### src/rtl/pwm_setting_sequencer.sv
// Button-driven PWM frequency/duty code sequencer: debounced targets, codes applied on period edges.
// Optional soft-start duty ramp is enabled by defining PWM_SOFTSTART_EN.
module pwm_setting_sequencer #(
    parameter int unsigned DEB_CYCLES   = 50000,
    parameter int unsigned RAMP_PERIODS = 4
) (
    input  logic       CLKin,
    input  logic       rst,
    input  logic       btn_cf_up,
    input  logic       btn_cf_dn,
    input  logic       btn_cc_up,
    input  logic       btn_cc_dn,
    input  logic       period_end,
    output logic [3:0] Cf,
    output logic [3:0] Cc,
    output logic [3:0] cf_tgt,
    output logic [3:0] cc_tgt,
    output logic       busy
);

    localparam int unsigned DebW = $clog2(DEB_CYCLES + 1);
    localparam logic [DebW-1:0] DebLast = DebW'(DEB_CYCLES - 1);

    typedef enum logic [1:0] {StIdle, StWaitEdge, StApply} state_e;

    // Bit order: 0 cf_up, 1 cf_dn, 2 cc_up, 3 cc_dn
    logic [3:0]      btn_raw;
    logic [3:0]      sync1_q, sync2_q;
    logic [3:0]      deb_q, deb_d, deb_prev_q;
    logic [DebW-1:0] deb_cnt_q [4];
    logic [DebW-1:0] deb_cnt_d [4];
    logic [3:0]      press;

    state_e     state_q, state_d;
    logic [3:0] cf_q, cf_d, cc_q, cc_d;
    logic [3:0] cf_tgt_q, cf_tgt_d, cc_tgt_q, cc_tgt_d;
    logic       busy_q, busy_d;

`ifdef PWM_SOFTSTART_EN
    localparam int unsigned RampW = $clog2(RAMP_PERIODS + 1);
    localparam logic [RampW-1:0] RampLast = RampW'(RAMP_PERIODS - 1);
    logic [RampW-1:0] ramp_cnt_q, ramp_cnt_d;
`endif

    assign btn_raw = {btn_cc_dn, btn_cc_up, btn_cf_dn, btn_cf_up};
    assign press   = deb_q & ~deb_prev_q;

    always_comb begin
        for (int i = 0; i < 4; i++) begin
            deb_d[i]     = deb_q[i];
            deb_cnt_d[i] = '0;
            if (sync2_q[i] != deb_q[i]) begin
                if (deb_cnt_q[i] == DebLast) begin
                    deb_d[i] = ~deb_q[i];
                end else begin
                    deb_cnt_d[i] = deb_cnt_q[i] + 1'b1;
                end
            end
        end
    end

    always_comb begin
        cf_tgt_d = cf_tgt_q;
        cc_tgt_d = cc_tgt_q;
        if (press[0] && !press[1] && cf_tgt_q != 4'd8) begin
            cf_tgt_d = cf_tgt_q + 4'd1;
        end else if (press[1] && !press[0] && cf_tgt_q != 4'd1) begin
            cf_tgt_d = cf_tgt_q - 4'd1;
        end
        if (press[2] && !press[3] && cc_tgt_q != 4'd8) begin
            cc_tgt_d = cc_tgt_q + 4'd1;
        end else if (press[3] && !press[2] && cc_tgt_q != 4'd0) begin
            cc_tgt_d = cc_tgt_q - 4'd1;
        end
    end

    always_comb begin
        state_d = state_q;
        cf_d    = cf_q;
        cc_d    = cc_q;
`ifdef PWM_SOFTSTART_EN
        ramp_cnt_d = ramp_cnt_q;
`endif
        unique case (state_q)
            StIdle: begin
                if (cf_tgt_q != cf_q || cc_tgt_q != cc_q) state_d = StWaitEdge;
            end
            StWaitEdge: begin
                // Applied codes take the targets registered before this cycle.
                if (period_end) begin
                    state_d = StApply;
                    cf_d    = cf_tgt_q;
`ifdef PWM_SOFTSTART_EN
                    if (ramp_cnt_q == RampLast) begin
                        ramp_cnt_d = '0;
                        if (cc_q < cc_tgt_q) begin
                            cc_d = cc_q + 4'd1;
                        end else if (cc_q > cc_tgt_q) begin
                            cc_d = cc_q - 4'd1;
                        end
                    end else begin
                        ramp_cnt_d = ramp_cnt_q + 1'b1;
                    end
`else
                    cc_d = cc_tgt_q;
`endif
                end
            end
            StApply: begin
                if (cf_q == cf_tgt_q && cc_q == cc_tgt_q) begin
                    state_d = StIdle;
                end else begin
                    state_d = StWaitEdge;
                end
            end
            default: state_d = StIdle;
        endcase
`ifdef PWM_SOFTSTART_EN
        if (cc_q == cc_tgt_q) ramp_cnt_d = '0;
`endif
        busy_d = (cf_d != cf_tgt_d) || (cc_d != cc_tgt_d);
    end

    always_ff @(posedge CLKin) begin
        if (rst) begin
            sync1_q    <= '0;
            sync2_q    <= '0;
            deb_q      <= '0;
            deb_prev_q <= '0;
            for (int i = 0; i < 4; i++) deb_cnt_q[i] <= '0;
            state_q    <= StIdle;
            cf_q       <= 4'd1;
            cc_q       <= 4'd0;
            cf_tgt_q   <= 4'd1;
            cc_tgt_q   <= 4'd0;
            busy_q     <= 1'b0;
`ifdef PWM_SOFTSTART_EN
            ramp_cnt_q <= '0;
`endif
        end else begin
            sync1_q    <= btn_raw;
            sync2_q    <= sync1_q;
            deb_q      <= deb_d;
            deb_prev_q <= deb_q;
            for (int i = 0; i < 4; i++) deb_cnt_q[i] <= deb_cnt_d[i];
            state_q    <= state_d;
            cf_q       <= cf_d;
            cc_q       <= cc_d;
            cf_tgt_q   <= cf_tgt_d;
            cc_tgt_q   <= cc_tgt_d;
            busy_q     <= busy_d;
`ifdef PWM_SOFTSTART_EN
            ramp_cnt_q <= ramp_cnt_d;
`endif
        end
    end

    assign Cf     = cf_q;
    assign Cc     = cc_q;
    assign cf_tgt = cf_tgt_q;
    assign cc_tgt = cc_tgt_q;
    assign busy   = busy_q;

endmodule

### config.mk
export PLATFORM = asap7
export DESIGN_NAME = pwm_setting_sequencer
export DESIGN_NICKNAME = d
export VERILOG_FILES = /design/src/rtl/pwm_setting_sequencer.sv
export SDC_FILE = /design/constraint.sdc
export NUM_CORES = 1
export LEC_CHECK = 0
export ABC_AREA = 1
export BUFFER_PORTS_ARGS = -buffer_cell BUFx2_ASAP7_75t_R
export CORE_MARGIN = 2.5
export CORE_UTILIZATION = 43
export CORNER = BC
export CTS_CLUSTER_SIZE = 14
export DETAILED_ROUTE_END_ITERATION = 10
export HOLD_SLACK_MARGIN = 6.0
export PLACE_DENSITY = 0.63
export SYNTH_ARGS = -nofsm -noshare
export SYNTH_HDL_FRONTEND = slang
export SYNTH_SLANG_ARGS = --single-unit
### constraint.sdc
# times in ps, capacitances in fF
create_clock -name CLKin -period 373 [get_ports CLKin]
set_clock_uncertainty 10 [all_clocks]
set_input_delay 37.3 -clock CLKin [delete_from_list [all_inputs] [get_ports CLKin]]
set_output_delay 37.3 -clock CLKin [all_outputs]
set_load 5 [all_outputs]
# Yosys cells after proc, flatten, opt, wreduce, memory -nomap -nowiden
# Memories as Yosys holds them, arrays and structs flattened.
# Cells that the tools add are included.
# classes
add_sub_neg	8
eq_ne	21
n_mux	27
n_bitwise	10
n_reduce_logical	22
# op_table
cell	count
$mux 16	12
$add 16x1->16 const B	4
$eq 16x16->1 const B	4
$mux 4	8
$ne 4x4->1	4
$reduce_and 2->1	5
$logic_and 1x1->1	9
$add 4x1->4 const B	2
$eq 4x4->1	2
$ne 4x4->1 const B	2
$sub 4x1->4 const B	2
$pmux 2 s3	1
$and 4x4->4	1
$logic_not 1->1	4
$mux 1	4
$mux 2	2
$ne 1x1->1	4
$ne 2x2->1 const B	2
$ne 4x1->1 const B	1
$not 1->1	4
$not 4->4	1
$or 1x1->1	4
$reduce_bool 4->1	1
$eq 2x1->1 const B	1
other kinds (3)	4
# totals
register_bits	35
ram_bits	64
in_bits	7
output_inout_bits	17
mem_count	1
# memory_table
memory	depth	width	rd	rd_ports_with_merged_regs	wr	line	source
deb_cnt_q	4	16	4	0	4	30	logic [DebW-1:0] deb_cnt_q [4];

# Longest topological paths before layout
# Gate-level depths: netlist of the first run.
# depth
word_depth	9
mapped_depth	12
depth_no_buf	11

# Worst setup path after synthesis of the first run
# Ideal clock, no wire load.
# synth_path
path_kind	register -> register
from	register cc_tgt_q[1], in the netlist cc_tgt[1]
to	register busy_q, in the netlist busy
arrival_ps	195.3
required_ps	349.0
slack_ps	153.7
stages_incl_launch_ff	12
n_path_buf	0
cell_sequence	DFFHQNx1 NAND2x2 INVx4 NAND2x2 NAND2x2 INVx4 NAND2x2 NAND2x2 XOR2x1 NAND2x1 NOR2x1 AOI21x1
# synth_between
elab_chain_len	6
elab_cells_between_ends	12
# synth_rtl
item	line	source
start, declared	36	logic [3:0] cf_tgt_q, cf_tgt_d, cc_tgt_q, cc_tgt_d;
start signal, assigned	150	cc_tgt_q <= cc_tgt_d;
branches (longest 4 deep; another with $sub 4x1->4)	n/a	
$ne 4x4->1 (*)	121	busy_d = (cf_d != cf_tgt_d) || (cc_d != cc_tgt_d);
$logic_or 1x1->1 (*)	121	
end signal, assigned	151	busy_q <= busy_d;
end, declared	37	logic busy_q, busy_d;
# Every way passes the cells marked *.
# A chain may end at the register's enable or synchronous reset.

# Worst setup path after layout of the first run
# layout_path
from	register cc_tgt_q[0], in the netlist cc_tgt[0]
to	register busy_q, in the netlist busy
# The elaborated chain is that of the path after synthesis.

==> results_dict.tcl, run 1 <==
set metrics [dict create \
    outcome "finished clean" \
    overflow 0 \
    regArea_um2 28.87 \
    cts_max_level 3 \
    criticalPathCategory "register to register" \
    startpoint_type "register" \
    finalWirelength_mm 1.180 \
    yosys.area.top_type "DFFHQNx1" \
    synth_cell_types 31 \
    worstSetupEndpoint "busy" \
    drive_gt1_frac 0.2093 \
    postCtsSetupBuffers 0 \
    cts-root-buf "BUFx4" \
    m3_wirelength_um 585 \
    peakVddDrop_v 0.003155 \
    synthToLayoutAreaGrowth_pct 7.944 \
    ctsResizeCount 0 \
    max_stage_delay_ps 62 \
    hp-class "input port to register" \
    rows 48 \
    start_util 0.4435 \
    die_x_um 18.33 \
    syn_nets 639 \
    tns_ps 0 \
    whs_path_depth 4 \
    clkTransAtPathRegs_ps 23 \
    final_max_slew_viol_count 0 \
    relSlewSlack 0.6286 \
    viasPerCell 6.257 \
    ff2ff_path_depth 10 \
    dp_cells 735 \
    firstDrtPassIters 4 \
    grt_max_degree 21 \
    path_cells "NAND2x2, INVx4, NAND2x2, NAND2x2, NAND2x1, NAND2x2, XOR2x1, NAND2x1, NOR2x1, AOI21x1" \
    grt_usage 0.04319 \
    fin_crit_sh 0.6565 \
    postCtsHoldBufs 9 \
    rsz0062_at_grt "no" \
    worst_pin_slew_ps 118.9 \
    ant_nets 0 \
    grt_pass1_wl_mm 1.995 \
    worstPathRequired_ps 403 \
    finalNetCount 666 \
    cp_max_fo 9 \
    r2r_end "busy" \
    io_pins 24 \
    rr_startpoint "cc_tgt[0]" \
    fp.coreArea_um2 172.2 \
    synth.top_cell.area_share 0.3781 \
    insertion_delay_ps 50 \
    layoutNonFillerInstCount 760 \
    yosysWarnings 1 \
    vias 4755 \
    cts_buffers 9 \
    crit_arrival_ps 275 \
    die_h_um 18.33 \
    max_cap_viol_count 0 \
    p_per_area_nw_per_um2 8741 \
    design.die.area_um2 335.8 \
    max_freq_ghz 4.084 \
    whs_ps 10.52 \
    drt_iter0_drc 108 \
    io_buffers 23 \
    m2_length_um 520 \
    leakagePower_nw 50.79 \
    synth-seq-area-share 0.3781 \
    cp-end-kind "register" \
    synth_area_leaders "DFFHQNx1 38%, NOR2x1 11%, NAND2x1 8.7%" \
    avgSynthCellArea_um2 0.1208 \
    cts_buffer_depth 2 \
    drcViolationCount 0 \
    grt_pass1_vias 4547 \
    dr_wl_m4_um 55 \
    post-route-util 0.4787 \
    r2r_slack_ps 128 \
    crit_slowest_cell "DFFHQNx1" \
    gp_congestion 0.5239 \
    diodes 0 \
    period_needed_ps 244.9 \
    setup_viol 0 \
    cts_tree "built" \
    clock-sinks 99 \
    hold_viol 0 \
    ys_ff_latch 99 \
    synthesis.area_um2 76.36 \
    multiInputGateArea_um2 41.17 \
    place_hpwl_um 895 \
    fillers 874 \
    crit_start "cc_tgt[0]" \
    crit_path_frequent_cell "NAND2x2" \
    synthCells 632 \
    wire_per_inst_um 1.553 \
]
## worst min-delay path by stage
stage	slack [ps]	start	endpoint
floorplan	23	sync1_q[0]	sync2_q[0]
global placement	23	sync1_q[3]	sync2_q[3]
detailed placement	23	sync1_q[0]	sync2_q[0]
CTS	8	btn_cc_up	sync1_q[2]
global route	7	btn_cc_up	sync1_q[2]
finish	11	btn_cc_up	sync1_q[2]
## kinds of logic after synthesis
kind of cell	count (synthesis)	share of synthesized area
xor+xnor	14	0.02960
simple gates	293	0.3603
buf+inv	122	0.08268
flops	99	0.3781
compound gates	104	0.1493
## state kept, by name (all words and copies together) (netlist names)
name and flops:
sync1_q 4, busy 1, deb_cnt_q 64, Cc 4
deb_q 4, state_q 2, Cf 4, deb_prev_q 4
sync2_q 4, cc_tgt 4, cf_tgt 4
## routing by layer
layer,vias up,part of all wire,GRT usage
M1,2050,-,-
M2,2560,0.44,0.09751
M3,125,0.50,0.08723
M4,20,0.047,0.01423
M5,0,0.016,0.009664
M6,0,0,0
M7,-,0,0
## cells in the mapped netlist
cell and count:
NAND2x1 76, OAI21x1 29, OA211x2 4, OR5x1 2, OR3x1 2, NOR2x1 94
XNOR2x2 2, AND2x2 26, INVx4 3, BUFx3 4, INVx2 3, AND3x1 46
AND4x1 6, OR4x1 14, NAND2x2 8, AO22x1 5, BUFx2 10, AO21x1 15
XOR2x2 11, INVx3 1, NAND3x1 8, AOI21x1 26, NOR3x1 4, NOR2x2 3
DFFHQNx1 99, XOR2x1 1, INVx1 98, BUFx6f 3, OA21x2 25, OR2x2 3
AND3x2 1
## layout make-up
class	instances	share of cell area
clock buffer	12	0.02070
clock inverter	4	0.007960
inverter	105	0.05820
multi-input combinational	411	0.4996
sequential	99	0.3503
tap	96	0.03396
timing repair buffer	33	0.02936
## cells in the final DEF (no fill, tap or decap), types with 3 or more instances in the layout
cell type / instances
NAND2x2: 8
AO21x1: 15
INVx4: 3
AND2x2: 26
AND3x1: 46
OR2x2: 3
XOR2x2: 11
NOR2x2: 3
INVx2: 3
OA211x2: 4
NOR2x1: 94
DFFHQNx1: 99
BUFx2: 32
AND4x1: 6
NAND2x1: 76
OR4x1: 14
BUFx4: 9
INVx1: 98
NAND3x1: 8
AOI21x1: 26
OA21x2: 25
AO22x1: 5
OAI21x1: 29
NOR3x1: 4
## report_power, final
part | internal (mW) | leakage (nW) | switching (mW)
logic | 0.0167 | 32.8 | 0.0202
clock network | 0.128 | 1.82 | 0.150
registers | 0.402 | 16.2 | 0.00288
total | 0.547 | 50.8 | 0.173
## critical path: cells and delay by family, from the launching register on
| family | cells | cell delay [ps] |
|---|---|---|
| simple gates | 7 | 120 |
| buf+inv | 1 | 10 |
| compound gates | 1 | 8 |
| xor+xnor | 1 | 19 |
| flops | 1 | 62 |
## through the flow
step                power, mW  worst slack, ps  area [um^2]
floorplan              0.4513            153.7        76.36
CTS                    0.7268            128.6        82.42
global route           0.7387            119.8        82.42
finish                 0.7204            128.1        82.42
global placement       0.4571            130.8        79.40
detailed placement     0.4573            127.7        79.40
Power figures use the tool's default switching activity.
==> run 2, diff against run 1 <==
PLACE_DENSITY = 0.65   (was 0.63)
clock period = 200 ps   (was 373 ps; I/O delays follow)
==> run 2 against run 1 <==
The flow now finishes with violations (negative setup slack). Clock power rose by 110%. Clock-buffer cell count decreased by 1. Sequential power up 87%. Die area unchanged. Critical path depth increased by 1. Critical path type unchanged. Largest cell class unchanged. Highest routed layer unchanged.
==> results_dict.tcl, run 2 (synthesized netlist as in run 1, its figures left out) <==
set metrics [dict create \
    outcome "finished with violations" \
    failed_checks "negative setup slack" \
    layout_commonest_cell "DFFHQNx1" \
    cts_tree "built" \
    p_per_area_nw_per_um2 15000 \
    grt_pass1_vias 4983 \
    grt_usage 0.04609 \
    r2r_slack_ps -5 \
    fillers 907 \
    clock-sinks 99 \
    dp_cells 807 \
    relSlewSlack 0.8173 \
    layout_common_cells "96 x DFFHQNx1, 95 x INVx1, 89 x NOR2x1, 77 x BUFx3, 67 x NAND2x1" \
    dpl_cell_area_um2 86.94 \
    finalNetCount 764 \
    largest_reg_flops 64 \
    fp.coreArea_um2 172.2 \
    drt_iter0_drc 94 \
    regArea_um2 28.91 \
    firstDrtPassIters 3 \
    viasPerCell 6.002 \
    max_cap_viol_count 0 \
    gp_congestion 0.5443 \
    rsz0062_at_grt "yes" \
    design.die.area_um2 335.8 \
    drcViolationCount 0 \
    drive_gt1_frac 0.3412 \
    max_freq_ghz 4.887 \
    cp-end-kind "register" \
    top_register "deb_cnt_q" \
    cp_max_fo 5 \
    place_hpwl_um 967.9 \
    final_max_slew_viol_count 0 \
    worst_pin_slew_ps 58.48 \
    post-place-ws_ps -6.518 \
    rows 48 \
    leakagePower_nw 66.46 \
    grt_pass1_wl_mm 2.130 \
    start_util 0.4435 \
    worstPathRequired_ps 230 \
    finalWirelength_mm 1.252 \
    layoutNonFillerInstCount 858 \
    fin_crit_sh 1.023 \
    multiInputGateArea_um2 42.82 \
    insertion_delay_ps 51 \
    fin_ws_ps -4.627 \
    diodes 0 \
    clkTransAtPathRegs_ps 25 \
    setup_viol 1 \
    period_needed_ps 204.6 \
    grt_max_degree 20 \
    cts-root-buf "BUFx4" \
    path_cells "NAND2x2, INVx4, NAND2x2, NAND2x2, INVx4, NAND2x2, NAND2x2, XOR2x1, NAND2x1, NOR2x1, AOI21x1" \
    peakVddDrop_v 0.005896 \
    hold_viol 0 \
    wire_per_inst_um 1.459 \
    hp-class "input port to register" \
    cts_buffers 9 \
    startpoint_type "register" \
    crit_path_frequent_cell "NAND2x2" \
    post-route-util 0.5454 \
    cts_max_level 3 \
    crit_slowest_cell "DFFHQNx2" \
    cts_buffer_depth 2 \
    tns_ps -4.627 \
    crit_arrival_ps 235 \
    io_pins 24 \
    die_x_um 18.33 \
    criticalPathCategory "register to register" \
    final_cell_area_um2 93.90 \
    vias 5150 \
    max_stage_delay_ps 49 \
    overflow 0 \
    ant_nets 0 \
    die_h_um 18.33 \
    synthToLayoutAreaGrowth_pct 22.97 \
    io_buffers 23 \
]
## run 2: changes by cell type in the layout (fill, tap and decap cells not counted), sizes merged
| cell | previous run | this run |
|---|---|---|
| INV | 108 | 106 |
| NOR2 | 97 | 98 |
| BUF | 45 | 140 |
| NAND2 | 84 | 85 |
| CKINVDC | 1 | 4 |
## run 2: worst paths after layout
check | endpoint | start | cells after the start
min reg2reg | sync2_q[0] | sync1_q[0] | 1
min | deb_prev_q[1] | rst | 4
max reg2reg | busy | cc_tgt[1] | 11
max | busy | cc_tgt[1] | 11
## run 2: through the flow
stage / power (mW) / hold WS, ps
CTS: 1.415 / 6.338
global placement: 0.8575 / 22.93
finish: 1.409 / 6.923
global route: 1.444 / 7.187
detailed placement: 0.8577 / 23.13
floorplan: 0.8423 / 12.15
## run 2: report_power, final
part           switching [mW]  internal, mW
Sequential            0.00541         0.751
Clock                   0.303         0.269
Combinational          0.0404        0.0401
## run 2: repair_timing
action / in CTS / in global routing
gates resized for setup: 10 / 15
pin swaps: 19 / 11
setup buffers: 6 / 6
hold buffers: 20 / 0
setup endpoints to repair: 2 / 30
hold endpoints to repair: 29 / 0
gates cloned: 1 / 2
## run 2: cell type report
cell class              instances  share of cell area
well taps                      96             0.02981
repair buffers                129              0.1203
clock buffers                  11             0.01910
multi-input cells             413              0.4561
clock inverters                 5             0.01522
flip-flops and latches         99              0.3079
inverters                     105             0.05155
## run 2: per-layer routing
layer	wire (um)	global-route usage
M2	557	0.1038
M3	613	0.09239
M4	61	0.01584
M5	20	0.01084
M6	0	0
M7	0	0
## run 2: worst max-delay path, delay by kind of cell (launching register included)
kind,cells,cell delay [ps]
buffers and inverters,2,20
XOR/XNOR,1,18
flip-flops,1,49
AND/OR/NAND/NOR,7,84
AO/OA/AOI/OAI,1,9
==> run 3, diff against run 2 <==
PLACE_DENSITY = unset   (was 0.65)
==> run 3 against run 2 <==
The flow still finishes with violations (negative setup slack). Critical endpoint unchanged. Utilization down 1.5 points. Via count is 1.6% lower. Power is 4.5% lower. Largest power group unchanged. Worst setup slack lost 6.0 ps. Fmax shrank 2.8%. Critical path depth down 1. Sequential cell count stayed put. Register-to-register slack got worse by 6 ps. Final area shrank 2.7%. Routed wire length decreased by 1.4%. Clock power is 10% lower.
==> results_dict.tcl, run 3 (synthesized netlist as in run 1, its figures left out) <==
set metrics [dict create \
    fp.coreArea_um2 172.2 \
    layout_commonest_cell "INVx1" \
    wire_per_inst_um 1.453 \
    whs_ps 8.408 \
    cts_tree "built" \
    finalWirelength_mm 1.235 \
    worst_pin_slew_ps 59.17 \
    design.die.area_um2 335.8 \
    setup_viol 1 \
    cts_buffers 9 \
    criticalPathCategory "register to register" \
    drcViolationCount 0 \
    p_per_area_nw_per_um2 14730 \
    rsz0062_at_grt "yes" \
    grt_pass1_vias 4946 \
    dp_cells 806 \
    cts-root-buf "BUFx4" \
    top_register "deb_cnt_q" \
    r2r_slack_ps -11 \
    gp_congestion 0.5231 \
    fillers 904 \
    grt_max_degree 20 \
    failed_checks "negative setup slack" \
    die_x_um 18.33 \
    layoutNonFillerInstCount 850 \
    outcome "finished with violations" \
    start_util 0.4435 \
    fin_crit_sh 1.053 \
    tns_ps -10.61 \
    cp_max_fo 6 \
    viasPerCell 5.964 \
    max_cap_viol_count 0 \
    drt_iter0_drc 78 \
    io_pins 24 \
    firstDrtPassIters 2 \
    cts_buffer_depth 2 \
    dpl_cell_area_um2 86.68 \
    period_needed_ps 210.6 \
    grt_usage 0.04620 \
    place_hpwl_um 959.4 \
    cp-end-kind "register" \
    final_cell_area_um2 91.36 \
    peakVddDrop_v 0.005364 \
    synthToLayoutAreaGrowth_pct 19.65 \
    hold_viol 0 \
    p_total_mw 1.346 \
    hp-class "input port to register" \
    cts_max_level 3 \
    rows 48 \
    grt_pass1_wl_mm 2.140 \
    die_h_um 18.33 \
    max_freq_ghz 4.748 \
    layout_common_cells "97 x INVx1, 96 x DFFHQNx1, 93 x NOR2x1, 74 x BUFx3, 69 x NAND2x1" \
    crit_arrival_ps 239 \
    fin_ws_ps -10.61 \
    post-place-ws_ps -9.109 \
    ant_nets 0 \
    insertion_delay_ps 51 \
    diodes 0 \
    overflow 0 \
    drive_gt1_frac 0.3236 \
    clock-sinks 99 \
    relSlewSlack 0.8151 \
    vias 5069 \
    io_buffers 23 \
    final_max_slew_viol_count 0 \
    clkTransAtPathRegs_ps 24 \
    worstPathRequired_ps 228 \
    startpoint_type "register" \
    post-route-util 0.5307 \
    finalNetCount 756 \
    largest_reg_flops 64 \
    leakagePower_nw 63.77 \
]
run 3: critical path, cell delays in order, from the launching register on:
cell,delay (ps)
DFFHQNx1,48
BUFx3,22
NOR2x1,17
NAND2x1,12
XOR2x2,22
NAND2x2,11
NAND2x2,8
XOR2x1,18
NAND2x1,10
NOR2x1,10
AOI21x1,8
run 3: final cells by class:
type                    count  area, um^2  share of cell area
inverters                 105       4.811             0.05267
clock buffers              11       1.589             0.01740
well taps                  96       2.799             0.03064
repair buffers            122       10.34              0.1132
clock inverters             5      0.6998            0.007660
multi-input cells         412       42.21              0.4620
flip-flops and latches     99       28.91              0.3165
run 3: timing repair:
item                                    in CTS  in global routing
setup buffers                                3                  4
endpoints found under the setup margin       2                 17
hold endpoints to repair                    23                  0
resized for setup                            1                  5
cloned                                       0                  1
pin swaps                                    2                  6
hold buffers                                20                  0
run 3: path summary, 6_finish.rpt:
| kind | from | to | cells past startpoint |
|---|---|---|---|
| worst min-delay path | rst | deb_prev_q[2] | 4 |
| worst min register to register | sync1_q[3] | sync2_q[3] | 1 |
| worst max-delay path | cc_tgt[0] | busy | 10 |
| worst max register to register | cc_tgt[0] | busy | 10 |
run 3: power by group:
part,total [mW],internal (mW),switching [mW]
registers,0.756,0.751,0.00539
clock network,0.512,0.229,0.283
logic,0.0782,0.0379,0.0402
run 3: routing by layer:
| layer | up-vias | GRT usage | wire length, um |
|---|---|---|---|
| M6 | 0 | 0 | 0 |
| M7 | - | 0 | 0 |
| M3 | 122 | 0.08941 | 594 |
| M5 | 0 | 0.01332 | 21 |
| M2 | 2698 | 0.1095 | 561 |
| M4 | 18 | 0.01148 | 58 |
| M1 | 2231 | - | - |
